## src/rtl/pc_sequencer_pkg.sv

```systemverilog
// Shared definitions for the instruction-fetch program counter: opcode encodings
// and width helpers used by the sequencer, its bus interface and the op decoder.
package pc_sequencer_pkg;

  localparam int OP_WIDTH = 3;

  // Codes 000/001/011 keep the meaning of the legacy 2-bit flag PC.
  typedef enum logic [OP_WIDTH-1:0] {
    OP_INC   = 3'b000,
    OP_JUMP  = 3'b001,
    OP_BRNCH = 3'b010,
    OP_HOLD  = 3'b011,
    OP_CALL  = 3'b100,
    OP_RET   = 3'b101,
    OP_RSVD6 = 3'b110,
    OP_RSVD7 = 3'b111
  } op_e;

  function automatic int sp_width(input int depth);
    return $clog2(depth + 1);
  endfunction

endpackage

```

## src/rtl/pc_sequencer_if.sv

```systemverilog
// Fetch-control bus between the op decoder (master) and the PC sequencer (slave).
interface pc_sequencer_if
  import pc_sequencer_pkg::*;
#(
  parameter int ADDR_WIDTH  = 10,
  parameter int STACK_DEPTH = 8
);

  localparam int SP_WIDTH = sp_width(STACK_DEPTH);

  logic                  stall;
  logic [OP_WIDTH-1:0]   op;
  logic [ADDR_WIDTH-1:0] target;
  logic [ADDR_WIDTH-1:0] add_inst;
  logic [SP_WIDTH-1:0]   sp;
  logic                  stk_full;
  logic                  stk_empty;
  logic                  ovf_err;
  logic                  unf_err;

  modport master (
    output stall, op, target,
    input  add_inst, sp, stk_full, stk_empty, ovf_err, unf_err
  );

  modport slave (
    input  stall, op, target,
    output add_inst, sp, stk_full, stk_empty, ovf_err, unf_err
  );

endinterface

```

## src/rtl/pc_sequencer_ret_stack.sv

```systemverilog
// Return-address LIFO for CALL/RET; silently ignores a push when full and a pop
// when empty, leaving the error reporting to the caller.
module ret_stack #(
  parameter int WIDTH = 10,
  parameter int DEPTH = 8
) (
  input  logic                       clock,
  input  logic                       reset,
  input  logic                       push,
  input  logic                       pop,
  input  logic [WIDTH-1:0]           din,
  output logic [WIDTH-1:0]           dout,
  output logic [$clog2(DEPTH+1)-1:0] sp,
  output logic                       full,
  output logic                       empty
);

  localparam int SPW  = $clog2(DEPTH + 1);
  localparam int IDXW = (DEPTH > 1) ? $clog2(DEPTH) : 1;

  logic [WIDTH-1:0] mem [DEPTH];
  logic [SPW-1:0]   sp_q;

  assign full  = (sp_q == SPW'(DEPTH));
  assign empty = (sp_q == '0);
  assign sp    = sp_q;
  assign dout  = mem[IDXW'(sp_q - SPW'(1))];

  always_ff @(posedge clock) begin
    if (reset) begin
      sp_q <= '0;
    end else if (push && !full) begin
      sp_q <= sp_q + SPW'(1);
    end else if (pop && !empty) begin
      sp_q <= sp_q - SPW'(1);
    end
  end

  // NOTE: the storage array has no reset; only sp is cleared, so entries above sp
  // are never read and the array can map onto plain registers or distributed RAM.
  always_ff @(posedge clock) begin
    if (!reset && push && !full) begin
      mem[IDXW'(sp_q)] <= din;
    end
  end

endmodule

```

## src/rtl/pc_sequencer.sv

```systemverilog
// Program-counter unit for instruction fetch: increment, jump, relative branch,
// hold and CALL/RET through a return-address stack, with sticky stack error flags.
module pc_sequencer
  import pc_sequencer_pkg::*;
#(
  parameter int                    ADDR_WIDTH   = 10,
  parameter int                    STACK_DEPTH  = 8,
  parameter logic [ADDR_WIDTH-1:0] RESET_VECTOR = '0,
  parameter int                    INC_STEP     = 1
) (
  input logic          clock,
  input logic          reset,
  pc_sequencer_if.slave bus
);

  localparam logic [ADDR_WIDTH-1:0] STEP = ADDR_WIDTH'(INC_STEP);

  logic [ADDR_WIDTH-1:0] pc_q;
  logic [ADDR_WIDTH-1:0] pc_next;
  logic [ADDR_WIDTH-1:0] stk_top;
  logic                  push;
  logic                  pop;
  logic                  ovf_set;
  logic                  unf_set;
  logic                  ovf_q;
  logic                  unf_q;

  ret_stack #(
    .WIDTH (ADDR_WIDTH),
    .DEPTH (STACK_DEPTH)
  ) u_ret_stack (
    .clock (clock),
    .reset (reset),
    .push  (push),
    .pop   (pop),
    .din   (pc_q + STEP),
    .dout  (stk_top),
    .sp    (bus.sp),
    .full  (bus.stk_full),
    .empty (bus.stk_empty)
  );

  // NOTE: every output of this block gets a default first, so no path through
  // the case statement can leave a signal unassigned and infer a latch.
  always_comb begin
    pc_next = pc_q;
    push    = 1'b0;
    pop     = 1'b0;
    ovf_set = 1'b0;
    unf_set = 1'b0;
    if (!bus.stall) begin
      unique case (op_e'(bus.op))
        OP_INC:   pc_next = pc_q + STEP;
        OP_JUMP:  pc_next = bus.target;
        // Two's-complement offset: a plain modulo add gives the signed result.
        OP_BRNCH: pc_next = pc_q + bus.target;
        OP_CALL: begin
          if (bus.stk_full) begin
            ovf_set = 1'b1;
          end else begin
            push    = 1'b1;
            pc_next = bus.target;
          end
        end
        OP_RET: begin
          if (bus.stk_empty) begin
            unf_set = 1'b1;
          end else begin
            pop     = 1'b1;
            pc_next = stk_top;
          end
        end
        default: pc_next = pc_q;
      endcase
    end
  end

  // NOTE: state registers use non-blocking assignments so every register samples
  // the pre-edge values, independent of statement order.
  always_ff @(posedge clock) begin
    if (reset) begin
      pc_q  <= RESET_VECTOR;
      ovf_q <= 1'b0;
      unf_q <= 1'b0;
    end else begin
      pc_q  <= pc_next;
      ovf_q <= ovf_q | ovf_set;
      unf_q <= unf_q | unf_set;
    end
  end

  assign bus.add_inst = pc_q;
  assign bus.ovf_err  = ovf_q;
  assign bus.unf_err  = unf_q;

endmodule

```

## src/flat_wrapper.sv

```systemverilog
// flat-port wrapper written by rule: the top's interface ports become plain ports
module pc_sequencer_flat import pc_sequencer_pkg::*;
#(
  parameter int                    ADDR_WIDTH   = 10,
  parameter int                    STACK_DEPTH  = 8,
  parameter logic [ADDR_WIDTH-1:0] RESET_VECTOR = '0,
  parameter int                    INC_STEP     = 1
)
  (clock, reset, bus_stall, bus_op, bus_target, bus_add_inst, bus_sp, bus_stk_full, bus_stk_empty, bus_ovf_err, bus_unf_err);
  pc_sequencer_if #(.ADDR_WIDTH(ADDR_WIDTH), .STACK_DEPTH(STACK_DEPTH)) bus_i ();
  input logic clock;
  input logic reset;
  input wire logic [$bits(bus_i.stall)-1:0] bus_stall;
  input wire logic [$bits(bus_i.op)-1:0] bus_op;
  input wire logic [$bits(bus_i.target)-1:0] bus_target;
  output wire logic [$bits(bus_i.add_inst)-1:0] bus_add_inst;
  output wire logic [$bits(bus_i.sp)-1:0] bus_sp;
  output wire logic [$bits(bus_i.stk_full)-1:0] bus_stk_full;
  output wire logic [$bits(bus_i.stk_empty)-1:0] bus_stk_empty;
  output wire logic [$bits(bus_i.ovf_err)-1:0] bus_ovf_err;
  output wire logic [$bits(bus_i.unf_err)-1:0] bus_unf_err;
  assign bus_i.stall = bus_stall;
  assign bus_i.op = bus_op;
  assign bus_i.target = bus_target;
  assign bus_add_inst = bus_i.add_inst;
  assign bus_sp = bus_i.sp;
  assign bus_stk_full = bus_i.stk_full;
  assign bus_stk_empty = bus_i.stk_empty;
  assign bus_ovf_err = bus_i.ovf_err;
  assign bus_unf_err = bus_i.unf_err;
  pc_sequencer #(.ADDR_WIDTH(ADDR_WIDTH), .STACK_DEPTH(STACK_DEPTH), .RESET_VECTOR(RESET_VECTOR), .INC_STEP(INC_STEP)) u_core (.clock(clock), .reset(reset), .bus(bus_i));
endmodule
```

## config.mk

```make
export PLATFORM = ihp-sg13g2
export DESIGN_NAME = pc_sequencer_flat
export DESIGN_NICKNAME = d
export VERILOG_FILES = /design/src/rtl/pc_sequencer_pkg.sv /design/src/rtl/pc_sequencer_if.sv /design/src/rtl/pc_sequencer_ret_stack.sv /design/src/rtl/pc_sequencer.sv /design/src/flat_wrapper.sv
export SDC_FILE = /design/constraint.sdc
export NUM_CORES = 1
export LEC_CHECK = 0
export ABC_AREA = 0
export BUFFER_PORTS_ARGS = -buffer_cell sg13g2_buf_2
export CAP_MARGIN = 15
export CORE_MARGIN = 20
export CORE_UTILIZATION = 40
export DETAILED_ROUTE_END_ITERATION = 8
export MAX_ROUTING_LAYER = Metal4
export PLACE_DENSITY_LB_ADDON = 0.3
export SYNTH_ARGS = -nofsm -noshare
export SYNTH_HDL_FRONTEND = slang
export SYNTH_SLANG_ARGS = --single-unit
```

## constraint.sdc

```tcl
create_clock -name clock -period 2.6 [get_ports clock]
set_input_delay 0.26 -clock clock [delete_from_list [all_inputs] [get_ports clock]]
set_output_delay 0.26 -clock clock [all_outputs]
set_load 0.05 [all_outputs]
```

# ---- Word level (Yosys, flattened, before mapping)
# Memories as Yosys holds them, arrays and structs flattened.
# Index checks and enable logic that the tools add are counted.
dict set report totals {
  register_bits 16
  mem_bits_rw 80
  input_bits 16
  output_inout_bits 18
  word_cells 50
  mem_count 1
}
dict set report classes {
  n_addsub 4
  eq_ne 7
  muxes 19
  n_bitwise 3
  n_reduce_logical 12
}
# name depth width read_ports rd_clocked_by_memory_dff write_ports line_no
set memory_table {}
lappend memory_table {u_core.u_ret_stack.mem 8 10 1 0 1 pc_sequencer_ret_stack.sv:21} ;# logic [WIDTH-1:0] mem [DEPTH];
# op count
set op_table {}
lappend op_table {{10-bit case mux with 5 select lines} 1}
lappend op_table {{10-bit 2-to-1 mux} 2}
lappend op_table {{1-bit 2-to-1 mux} 14}
lappend op_table {{10-bit by 1-bit adder with 10-bit output, second input constant} 1}
lappend op_table {{10-bit adder} 1}
lappend op_table {{4-bit 2-to-1 mux} 2}
lappend op_table {{3-bit == test, second input constant} 2}
lappend op_table {{5-bit nonzero test} 1}
lappend op_table {{4-bit by 1-bit adder with 4-bit output, second input constant} 1}
lappend op_table {{4-bit == test, second input constant} 1}
lappend op_table {{1-bit logical AND} 4}
lappend op_table {{4-bit zero test} 1}
lappend op_table {{2-bit != test, second input constant} 2}
lappend op_table {{4-bit AND reduction} 1}
lappend op_table {{4-bit by 1-bit subtractor with 4-bit output, second input constant} 1}
lappend op_table {{3-bit by 1-bit == test with 1-bit output, second input constant} 1}
lappend op_table {{3-bit by 2-bit == test with 1-bit output, second input constant} 1}
lappend op_table {{1-bit zero test} 3}
lappend op_table {{3-bit zero test} 1}
lappend op_table {{1-bit bitwise OR} 2}
lappend op_table {{2-bit nonzero test} 1}
lappend op_table {{1-bit NOT} 1}

# ---- Longest topological paths before layout
# Gate-level depths: netlist of run 1.
dict set report logic_depth {
  ltp_word 8
  ltp_mapped 11
  depth_no_buf 9
}

# ---- Cells and area by module
# Synthesis of run 1 repeated with hierarchy kept, for this count alone.
dict set report hier_totals {
  hier_cells 501
  area_unflattened_um2 9946.1
}
# mod n_inst cells_per_inst area_per_inst_um2 seq_area_each_um2
set modules_own_cells {}
lappend modules_own_cells {ret_stack 1 263 7199.5 4115.1}
lappend modules_own_cells {pc_sequencer 1 238 2746.6 587.9}

# ---- Worst setup path after synthesis of run 1
# Ideal clock, no wire load.
dict set report synth_timing {
  path_kind {register -> register}
  from {register u_core.u_ret_stack.sp_q[1] (netlist: u_core.u_ret_stack.sp[1])}
  to {register u_core.pc_q[5] (netlist: u_core.bus.add_inst[5])}
  arrival_time_ns 1.827
  required_time_ns 2.473
  path_slack_ns 0.646
  path_stages_with_launch 11
  period_less_slack_ns 1.954
  cell_sequence {dfrbpq_1 -> buf_2 -> nor3_1 -> nor2b_1 -> a21o_1 -> a22oi_1 -> nand2b_1 -> buf_1 -> a21oi_1 -> nand2b_1 -> a21oi_1}
}
# item line_no
set synth_rtl {}
lappend synth_rtl {{start: declaration} pc_sequencer_ret_stack.sv:22} ;# logic [SPW-1:0] sp_q;
lappend synth_rtl {{start signal: assignment} pc_sequencer_ret_stack.sv:33} ;# sp_q <= sp_q + SPW'(1);
lappend synth_rtl {{start signal: assignment} pc_sequencer_ret_stack.sv:35} ;# sp_q <= sp_q - SPW'(1);
lappend synth_rtl {{4-bit zero test} pc_sequencer_ret_stack.sv:25} ;# assign empty = (sp_q == '0);
lappend synth_rtl {{via bus_stk_empty} flat_wrapper.sv:19} ;# output wire logic [$bits(bus_i.stk_empty)-1:0] bus_stk_empty;
lappend synth_rtl {{2-bit != test (no source line)} --}
lappend synth_rtl {{4-bit AND reduction (no source line)} --}
lappend synth_rtl {{end signal: assignment} pc_sequencer.sv:86} ;# pc_q <= pc_next;
lappend synth_rtl {{end: declaration} pc_sequencer.sv:18} ;# logic [ADDR_WIDTH-1:0] pc_q;
# The timed path passes the listed nets, and every way through them passes these cells. The select of a mux whose other input is x is not followed.
# A chain may end at the register's enable or synchronous reset.

# ---- Final worst setup path of run 1
dict set report layout_timing {
  from {register u_core.u_ret_stack.sp_q[1] (netlist: u_core.u_ret_stack.sp[1])}
  to {register u_core.pc_q[7] (netlist: u_core.bus.add_inst[7])}
}
dict set report layout_between {
  elab_chain_len 4
}
# item line_no
set layout_lines {}
lappend layout_lines {{4-bit by 1-bit subtractor with 4-bit output} --}
lappend layout_lines {{memory read 8 x 10 bit} --}
lappend layout_lines {{10-bit 2-to-1 mux} pc_sequencer.sv:66} ;# if (bus.stk_empty) begin
lappend layout_lines {{10-bit case mux with 5 select lines} pc_sequencer.sv:52} ;# unique case (op_e'(bus.op))
# Parallel ways exist; a longest one is shown, timed or not. The select of a mux whose other input is x is not followed.

==> results.txt, run 1 <==
Total GRT Usage: 9.50%
Setup crit start kind: flop
Register area share after synthesis: 45.5%
Initial Util: 41.6%
HP Class: in2reg
DRC viols: 0
Count leader, synth: dfrbpq_1
First-pass GRT wire length: 32100 um
Synth Register Bits: 96
Detailed Route Iter0 Violations: 270
Nets: 813
Worst-path fanout max: 7
Routed vias: 4932
Maximum clock frequency: 0.529 GHz
Via-to-Cell Ratio: 6.20
Mapped Cells: 652
Total power: 3.77 mW
Cts bufs inserted: 17
CTS clk-pin slew, worst paths: 30 ps
WL Metal3: 9130 um
Detail Route Antenna Nets: 0
Setup Crit Path Kind: reg2reg
Final Max Tran Viols: 0
CTS root buf: buf_8
Total grt overflow: 0
Routed WL: 20500 um
Largest net degree at the start of global routing: 17
Unrepaired setup endpoints after global routing: no
Area grow syn2layout: 14.4%
Peak VDD IR: 0.00412 V
# setup viols final: 0
Largest family of logic cells by synthesized area: simple AND/OR/NAND/NOR gates
Die Y: 201 um
Die footprint: 40300 um2
Top_reg_cell synth: dfrbpq_1
Max Cap Violations: 0
Compound-gate portion of the synthesized area: 17.3%
Clock skew: 13.6 ps
Yosys top cell area share: 45.5%
FP Rows: 41
Crit path arrival time: 2070 ps
Final Instance Count excl. Fillers: 795
Final period util: 72.7%
DP Wirelength: 16200 um
Wire length on Metal2: 10800 um
Synth top area cells: dfrbpq_1, o21ai_1, a21oi_1, nor2_1, nand2_1
Final Hold Fails: 0
Core area: 24800 um2
Vias in the first global route: 4883
Worst-margin pin slew: 468 ps
Relative slew slack: 81.3%
Initial antenna violation count: 0
XOR/XNOR share of the synthesized area: 3.37%
Mapped Area: 10300 um2
Outcome: complete, but fails checks
Failing checks: fanout limit
WL/cell: 25.8 um
Final min period: 1890 ps
Commonest cells in the synthesized netlist: dfrbpq_1, nor2_1, o21ai_1, nand2_1, a21oi_1
Clk sink count: 96
Clock latency on the worst-skew pair: 300 ps
Gpl congestion: 0.572
CTS tree: done
Post-CTS Setup Repair Bufs: 0
Placed insts: 778
Simple-gate share of the synthesized area: 19.2%
Max-fanout violation count: 1
Clock buffer depth: 2
Detail Route Metal4 WL: 595 um
Synthesized area per cell: 15.9 um2
DR pass1 iterations: 4
H-tree depth: 4
Critical Path RT: 2780 ps
Diode count: 0
# hold bufs at CTS: 0
Share of cells above drive strength 1: 6.92%
Pwr Density: 319 nW/um2
Die W: 201 um
P_leak: 868 nW
PostCTS Resize Cnt: 0
TAP cells: 0
Boundary pin count: 34
Largest area contributor in the netlist: dfrbpq_1
Number of port buffers: 33
Setup TNS: 0 ps
Synth unique cells: 37
Syn. warnings: 1
Crit. End Element: flop
Mux contribution to synthesized area: 6.90%
sequential cells by signal, summed over array words and instances, names as in the netlist:
| signal | cells |
|---|---|
| u_core.bus.add_inst | 10 |
| u_core.bus.ovf_err | 1 |
| u_core.bus.unf_err | 1 |
| u_core.u_ret_stack.mem | 80 |
| u_core.u_ret_stack.sp | 4 |
stage by stage:
step                      setup slack (ps)  hold slack [ps]  cell area, um2  utilization, %
after floorplan                        646              261           11000               -
after detailed placement               634              278           11100            44.6
after global placement                 748              271           11100            44.6
after global routing                   572              137           11800            47.6
final                                  710              177           11800            47.6
after CTS                              730              174           11800            47.6
power by group:
part / total (mW) / internal, mW / switching (mW)
clock network: 1.36 / 0.920 / 0.437
registers: 2.09 / 2.06 / 0.0228
logic: 0.327 / 0.121 / 0.206
total: 3.77 / 3.11 / 0.666
logic make-up after synthesis:
kind of cell	count (synthesis)
xor gates and xnor gates	24
AOI/OAI and AO/OA	182
and+or+nand+nor	241
other	1
buffers and inverters	82
DFF	96
muxes	26
critical path, cell delays in order (launching register included):
cell	delay, ps
dfrbpq_1	250
nor3_1	420
nor2b_1	310
a21o_1	160
a22oi_1	70
nor2b_1	170
buf_1	180
a21o_1	150
a21oi_2	60
worst paths after layout:
kind	endpoint	cells after the start	startpoint	slack, ps
max	u_core.bus.add_inst[7]$_SDFFE_PP0P_	8	u_core.u_ret_stack.sp[1]$_SDFFE_PP0P_	710
min reg2reg	u_core.u_ret_stack.mem[3][9]$_DFFE_PP_	2	u_core.u_ret_stack.mem[3][9]$_DFFE_PP_	290
max reg2reg	u_core.bus.add_inst[7]$_SDFFE_PP0P_	8	u_core.u_ret_stack.sp[1]$_SDFFE_PP0P_	710
min	u_core.bus.add_inst[7]$_SDFFE_PP0P_	2	reset	180
final cells by class:
class                      instances  area [um2]
fill                            1477       13000
multi-input combinational        473        4840
sequential                        96        4700
clock buffer                      17         749
timing repair buffer              93         735
tie                               96         697
inverter                          20         109
layer usage:
metal	global-route usage [%]	share of wire, %	vias to the layer above
Metal1	-	-	2534
Metal2	17.2	53	2276
Metal3	10.9	45	122
Metal4	0.0111	2.9	0
Metal5	-	0	-
cell usage in the layout, fill, tap and decap left out, types with 15 or more instances in the layout:
cell type	Yosys	routed
a22oi_1	16	16
nand2_1	71	71
a21oi_1	70	70
buf_1	35	60
buf_2	10	33
tiehi	1	96
buf_16	1	16
nor3_1	20	20
dfrbpq_1	96	96
nor2_1	82	82
inv_1	20	20
xnor2_1	15	15
o21ai_1	74	74
Note: power is estimated with default switching activity, not from simulation.
==> run 2: changes to the inputs <==
==> constraint.sdc (replaced) <==
create_clock -name clock -period 1.74 [get_ports clock]
set_input_delay 0.174 -clock clock [delete_from_list [all_inputs] [get_ports clock]]
set_output_delay 0.174 -clock clock [all_outputs]
set_load 0.05 [all_outputs]
==> run 2 against run 1 <==
  * The flow still finishes with violations (fanout limit)
  * Flip-flop and latch count did not move
  * First-iteration DRC count rose by 6.3%
  * Sequential share of layout area fell by 1.3 points
  * Global-route usage barely moved
  * Largest cell class unchanged
  * Power rose by 53%
  * Largest power group unchanged
==> results.txt, run 2 (synthesized netlist as in run 1, its figures left out) <==
# setup viols final: 0
Fill cells: 1484
Final Instance Count excl. Fillers: 836
CTS root buf: buf_8
Die W: 201 um
Worst-path fanout max: 5
Core area: 24800 um2
Number of port buffers: 33
Unrepaired setup endpoints after global routing: yes
CTS clk-pin slew, worst paths: 30 ps
Vias in the first global route: 4978
TAP cells: 0
Die footprint: 40300 um2
Routed WL: 20400 um
CTS tree: done
Wire length on Metal2: 10700 um
Setup crit start kind: flop
Worst-margin pin slew: 400 ps
Max Cap Violations: 0
Crit path arrival time: 1860 ps
Clock buffer depth: 2
Largest net degree at the start of global routing: 17
Leading cell type in the layout, fill and taps excluded: tiehi
DR pass1 iterations: 4
Combinational share of power: 8.8%
DRC viols: 0
H-tree depth: 4
Outcome: complete, but fails checks
Pwr Density: 473 nW/um2
Share of cells above drive strength 1: 9.33%
DP Worst Slack: 24.7 ps
Gpl congestion: 0.553
CP startpoint: u_core.bus.add_inst[1]$_SDFFE_PP0P_
Routed vias: 5118
WL Metal3: 8980 um
Clk sink count: 96
Clock skew: 4.65 ps
Net Sw Frac: 17.7%
Final Hold Fails: 0
WL/cell: 24.4 um
Worst Reg-to-Reg Cells: 10
Total grt overflow: 0
Placed insts: 799
Setup TNS: 0 ps
Fraction of power consumed by the clock network: 37.2%
Max reg flops: 80
Detail Route Metal4 WL: 699 um
Commonest non-fill, non-tap cells in the layout: tiehi, dfrbpq_1, buf_1
Boundary pin count: 34
WHS: 179 ps
FP Rows: 41
Total GRT Usage: 9.49%
Area grow syn2layout: 18.2%
Max-fanout violation count: 1
Nets: 839
Relative slew slack: 84.0%
Clock latency on the worst-skew pair: 300 ps
Sw power: 1.02 mW
Final period util: 96.8%
PnR worst setup slack: 55.4 ps
Most flops, register: u_core.u_ret_stack.mem
Setup Crit Path Kind: reg2reg
Initial Util: 41.6%
Final design utilization: 49.2%
Hold path startpoint: bus_stall
Detail Route Antenna Nets: 0
FF-to-FF Start: u_core.bus.add_inst[1]$_SDFFE_PP0P_
Final min period: 1680 ps
Sequential power share: 54.0%
Pint: 4.75 mW
Crit. End Element: flop
HP Class: in2reg
DP Wirelength: 16100 um
Cts bufs inserted: 17
Initial antenna violation count: 0
Diode count: 0
Hold Path Depth: 4
First-pass GRT wire length: 32000 um
Failing checks: fanout limit
Peak VDD IR: 0.00700 V
P_leak: 842 nW
Die Y: 201 um
Maximum clock frequency: 0.594 GHz
Final Max Tran Viols: 0
Detailed Route Iter0 Violations: 287
Via-to-Cell Ratio: 6.12
Critical Path RT: 1920 ps
==> run 2: cell type report <==
cell class | count | area (um2) | share of cell area [%]
Tie cell | 96 | 697 | 5.70
Multi-Input combinational cell | 473 | 4890 | 40.0
Timing Repair Buffer | 119 | 965 | 7.90
Clock buffer | 32 | 858 | 7.02
Inverter | 20 | 109 | 0.890
Sequential cell | 96 | 4710 | 38.5
==> run 2: per-stage QoR <==
step,area [um2],power (mW)
after floorplan,11000,3.53
after global placement,11300,3.62
after CTS,12100,5.81
after detailed placement,11300,3.64
final,12200,5.78
after global routing,12200,5.96
==> run 2: final timing paths <==
check | slack, ps | to
hold reg to reg | 280 | u_core.bus.ovf_err$_SDFF_PP0_
setup / recovery | 60 | u_core.bus.add_inst[7]$_SDFFE_PP0P_
hold / removal | 180 | u_core.bus.unf_err$_SDFF_PP0_
setup reg to reg | 60 | u_core.bus.add_inst[7]$_SDFFE_PP0P_
==> run 2: per-layer routing <==
layer	track usage, %	up-vias	share of wire [%]
Metal3	10.8	136	44
Metal4	0.0332	0	3.4
Metal1	-	2601	-
Metal5	-	-	0
Metal2	17.3	2381	53
==> run 2: worst max-delay path, cell delays in order (launching register included) <==
cell	delay [ps]
dfrbpq_2	190
a22oi_1	110
or4_1	250
a221oi_1	170
buf_2	150
or3_1	150
o21ai_1	120
and3_1	130
nor4_1	130
o21ai_1	110
a21oi_2	60
==> run 2: power groups by stage <==
stage / clock (mW) / combinational [mW] / sequential, mW
2_1_floorplan: 0 / 0.366 / 3.16
3_3_place_gp: 0 / 0.478 / 3.14
3_5_place_dp: 0 / 0.487 / 3.15
4_1_cts: 2.20 / 0.490 / 3.12
5_1_grt: 2.28 / 0.554 / 3.12
6_report: 2.15 / 0.508 / 3.12
==> run 2: repair_timing <==
| action | 4_1_cts | 5_1_grt |
|---|---|---|
| setup buffers | 0 | 5 |
| gates resized for setup | 0 | 8 |
| endpoints found under the setup margin | 0 | 22 |
| hold buffers | 0 | 0 |
==> run 3: changes to the inputs <==
--- a/config.mk
+++ b/config.mk
@@ -10,6 +10,7 @@
 export CAP_MARGIN = 15
 export CORE_MARGIN = 20
 export CORE_UTILIZATION = 40
+export CTS_BUF_LIST = sg13g2_buf_2 sg13g2_buf_4 sg13g2_buf_8
 export DETAILED_ROUTE_END_ITERATION = 8
 export MAX_ROUTING_LAYER = Metal4
 export PLACE_DENSITY_LB_ADDON = 0.3
==> run 3 against run 2 <==
  * The run still ends with fanout limit unresolved
  * Non-clock buffer count is the same
  * Register-to-register slack barely moved
  * Utilization shrank 1.3 points
  * Critical path depth unchanged
  * Via count down 0.39%
  * Fmax is 0.71% higher
  * Worst hold slack improved by 59 ps
==> results.txt, run 3 (synthesized netlist as in run 1, its figures left out) <==
Outcome: complete, but fails checks
Failing checks: fanout limit
WL/cell: 24.4 um
# setup viols final: 0
Final min period: 1670 ps
HP Class: in2reg
Clock buffer depth: 2
Hold Path Sink: u_core.bus.unf_err$_SDFF_PP0_
Buf+Inv Stages, Crit Path: 1
Max Cap Violations: 0
Peak VDD IR: 0.00352 V
Hold Path Depth: 4
Final Instance Count excl. Fillers: 836
Gpl congestion: 0.553
Clock latency on the worst-skew pair: 230 ps
CTS tree: done
Routed vias: 5098
Leading cell type in the layout, fill and taps excluded: tiehi
Detailed Route Iter0 Violations: 314
Initial antenna violation count: 0
CP Cell Sequence: a22oi_1, or4_1, a221oi_1, buf_2, or3_1, o21ai_1, and3_1, nor4_1, o21ai_1, a21oi_2
Commonest non-fill, non-tap cells in the layout: tiehi, dfrbpq_1, nor2_1
Boundary pin count: 34
FF-to-FF Start: u_core.bus.add_inst[1]$_SDFFE_PP0P_
# hold bufs at CTS: 0
Slowest stage cell, crit path: or4_1
Reg area: 4710 um2
TAP cells: 0
P_leak: 854 nW
Pwr Density: 427 nW/um2
Total grt overflow: 0
Setup crit start kind: flop
Core area: 24800 um2
Hold path startpoint: bus_stall
Final Hold Fails: 0
Total GRT Usage: 9.42%
Final period util: 96.1%
DRC viols: 0
Final Max Tran Viols: 0
Max reg flops: 80
CTS root buf: buf_8
Clk sink count: 96
Number of port buffers: 33
Total power: 5.08 mW
Die Y: 201 um
Critical Path RT: 1850 ps
Largest net degree at the start of global routing: 17
Crit. End Element: flop
Most used cell, CP: o21ai_1
Worst-path fanout max: 5
Vias in the first global route: 4976
Crit path arrival time: 1780 ps
Multi-input gate area: 4890 um2
Die footprint: 40300 um2
Fill cells: 1505
Maximum clock frequency: 0.598 GHz
Diode count: 0
H-tree depth: 4
Die W: 201 um
Peak per-stage delay on the critical path: 250 ps
FP Rows: 41
R2R Setup Slk: 70 ps
Most flops, register: u_core.u_ret_stack.mem
Cts bufs inserted: 17
Area grow syn2layout: 15.1%
Detail Route Antenna Nets: 0
Crit-path leading delay family: simple AND/OR/NAND/NOR gates
Unrepaired setup endpoints after global routing: yes
Setup Crit Path Kind: reg2reg
Nets: 839
Via-to-Cell Ratio: 6.10
CTS clk-pin slew, worst paths: 30 ps
Share of cells above drive strength 1: 11.1%
DR pass1 iterations: 5
Max-fanout violation count: 1
Worst Reg-to-Reg Cells: 10
Worst-margin pin slew: 400 ps
Clock skew: 3.87 ps
Placed insts: 799
Initial Util: 41.6%
Routed WL: 20400 um
First-pass GRT wire length: 31900 um
DP Wirelength: 16100 um
R2R Path End: u_core.bus.add_inst[7]$_SDFFE_PP0P_
Relative slew slack: 84.0%
[run 3: changes by cell type in the layout (fill, tap and decap cells not counted)]
cell	previous run	this run
buf_16	16	0
buf_8	1	17
buf_2	44	59
buf_1	87	72
[run 3: per-layer routing]
metal	vias to the layer above	track usage [%]	wire, um	part of all wire (%)
Metal5	-	-	0	0
Metal4	0	0.111	836	4.1
Metal3	136	10.6	9030	44
Metal2	2366	17.2	10500	52
Metal1	2596	-	-	-
[run 3: worst max path at each step]
stage                                              startpoint                                     end  slack (ps)  depth (start not counted)
final                     u_core.bus.add_inst[1]$_SDFFE_PP0P_     u_core.bus.add_inst[7]$_SDFFE_PP0P_          70                         10
after global routing      u_core.bus.add_inst[1]$_SDFFE_PP0P_     u_core.bus.add_inst[7]$_SDFFE_PP0P_         -50                         10
after CTS                 u_core.bus.add_inst[1]$_SDFFE_PP0P_     u_core.bus.add_inst[8]$_SDFFE_PP0P_          20                          9
after detailed placement                            bus_op[2]  u_core.u_ret_stack.mem[4][0]$_DFFE_PP_          20                          9
after global placement                              bus_op[2]  u_core.u_ret_stack.mem[4][0]$_DFFE_PP_           7                          9
after floorplan           u_core.bus.add_inst[1]$_SDFFE_PP0P_     u_core.bus.add_inst[7]$_SDFFE_PP0P_          -8                         11
[run 3: area by class of cell]
type	count	area share, %
multi-input combinational	473	41.1
timing repair buffer	119	8.11
tie	96	5.85
inverter	20	0.914
sequential	96	39.5
clock buffer	32	4.51
[run 3: what timing repair did]
action	in CTS	in global routing
setup buffers	0	5
gates resized for setup	0	8
endpoints found under the setup margin	0	22
[run 3: power breakdown]
group | switching, mW | total (mW) | internal (mW)
Sequential | 0.0351 | 3.12 | 3.08
Clock | 0.576 | 1.45 | 0.876
Combinational | 0.312 | 0.507 | 0.195
[run 3: worst reg2reg max path: cells and delay by family (launching register included)]
kind            cells  stage delay, ps
compound gates      5             570
buf+inv             1             150
flops               1             190
simple gates        4             650
[run 3: through the flow]
step	worst slack (ps)	TNS [ps]	utilization, %	hold WS (ps)	instance area (um2)
global route	-53.4	-165	47.9	232	11900
floorplan	-8.46	-8.46	-	261	11000
CTS	15.8	0	47.6	222	11800
global placement	7.46	0	45.4	272	11300
detailed placement	24.7	0	45.4	273	11300
finish	67.2	0	47.9	237	11900
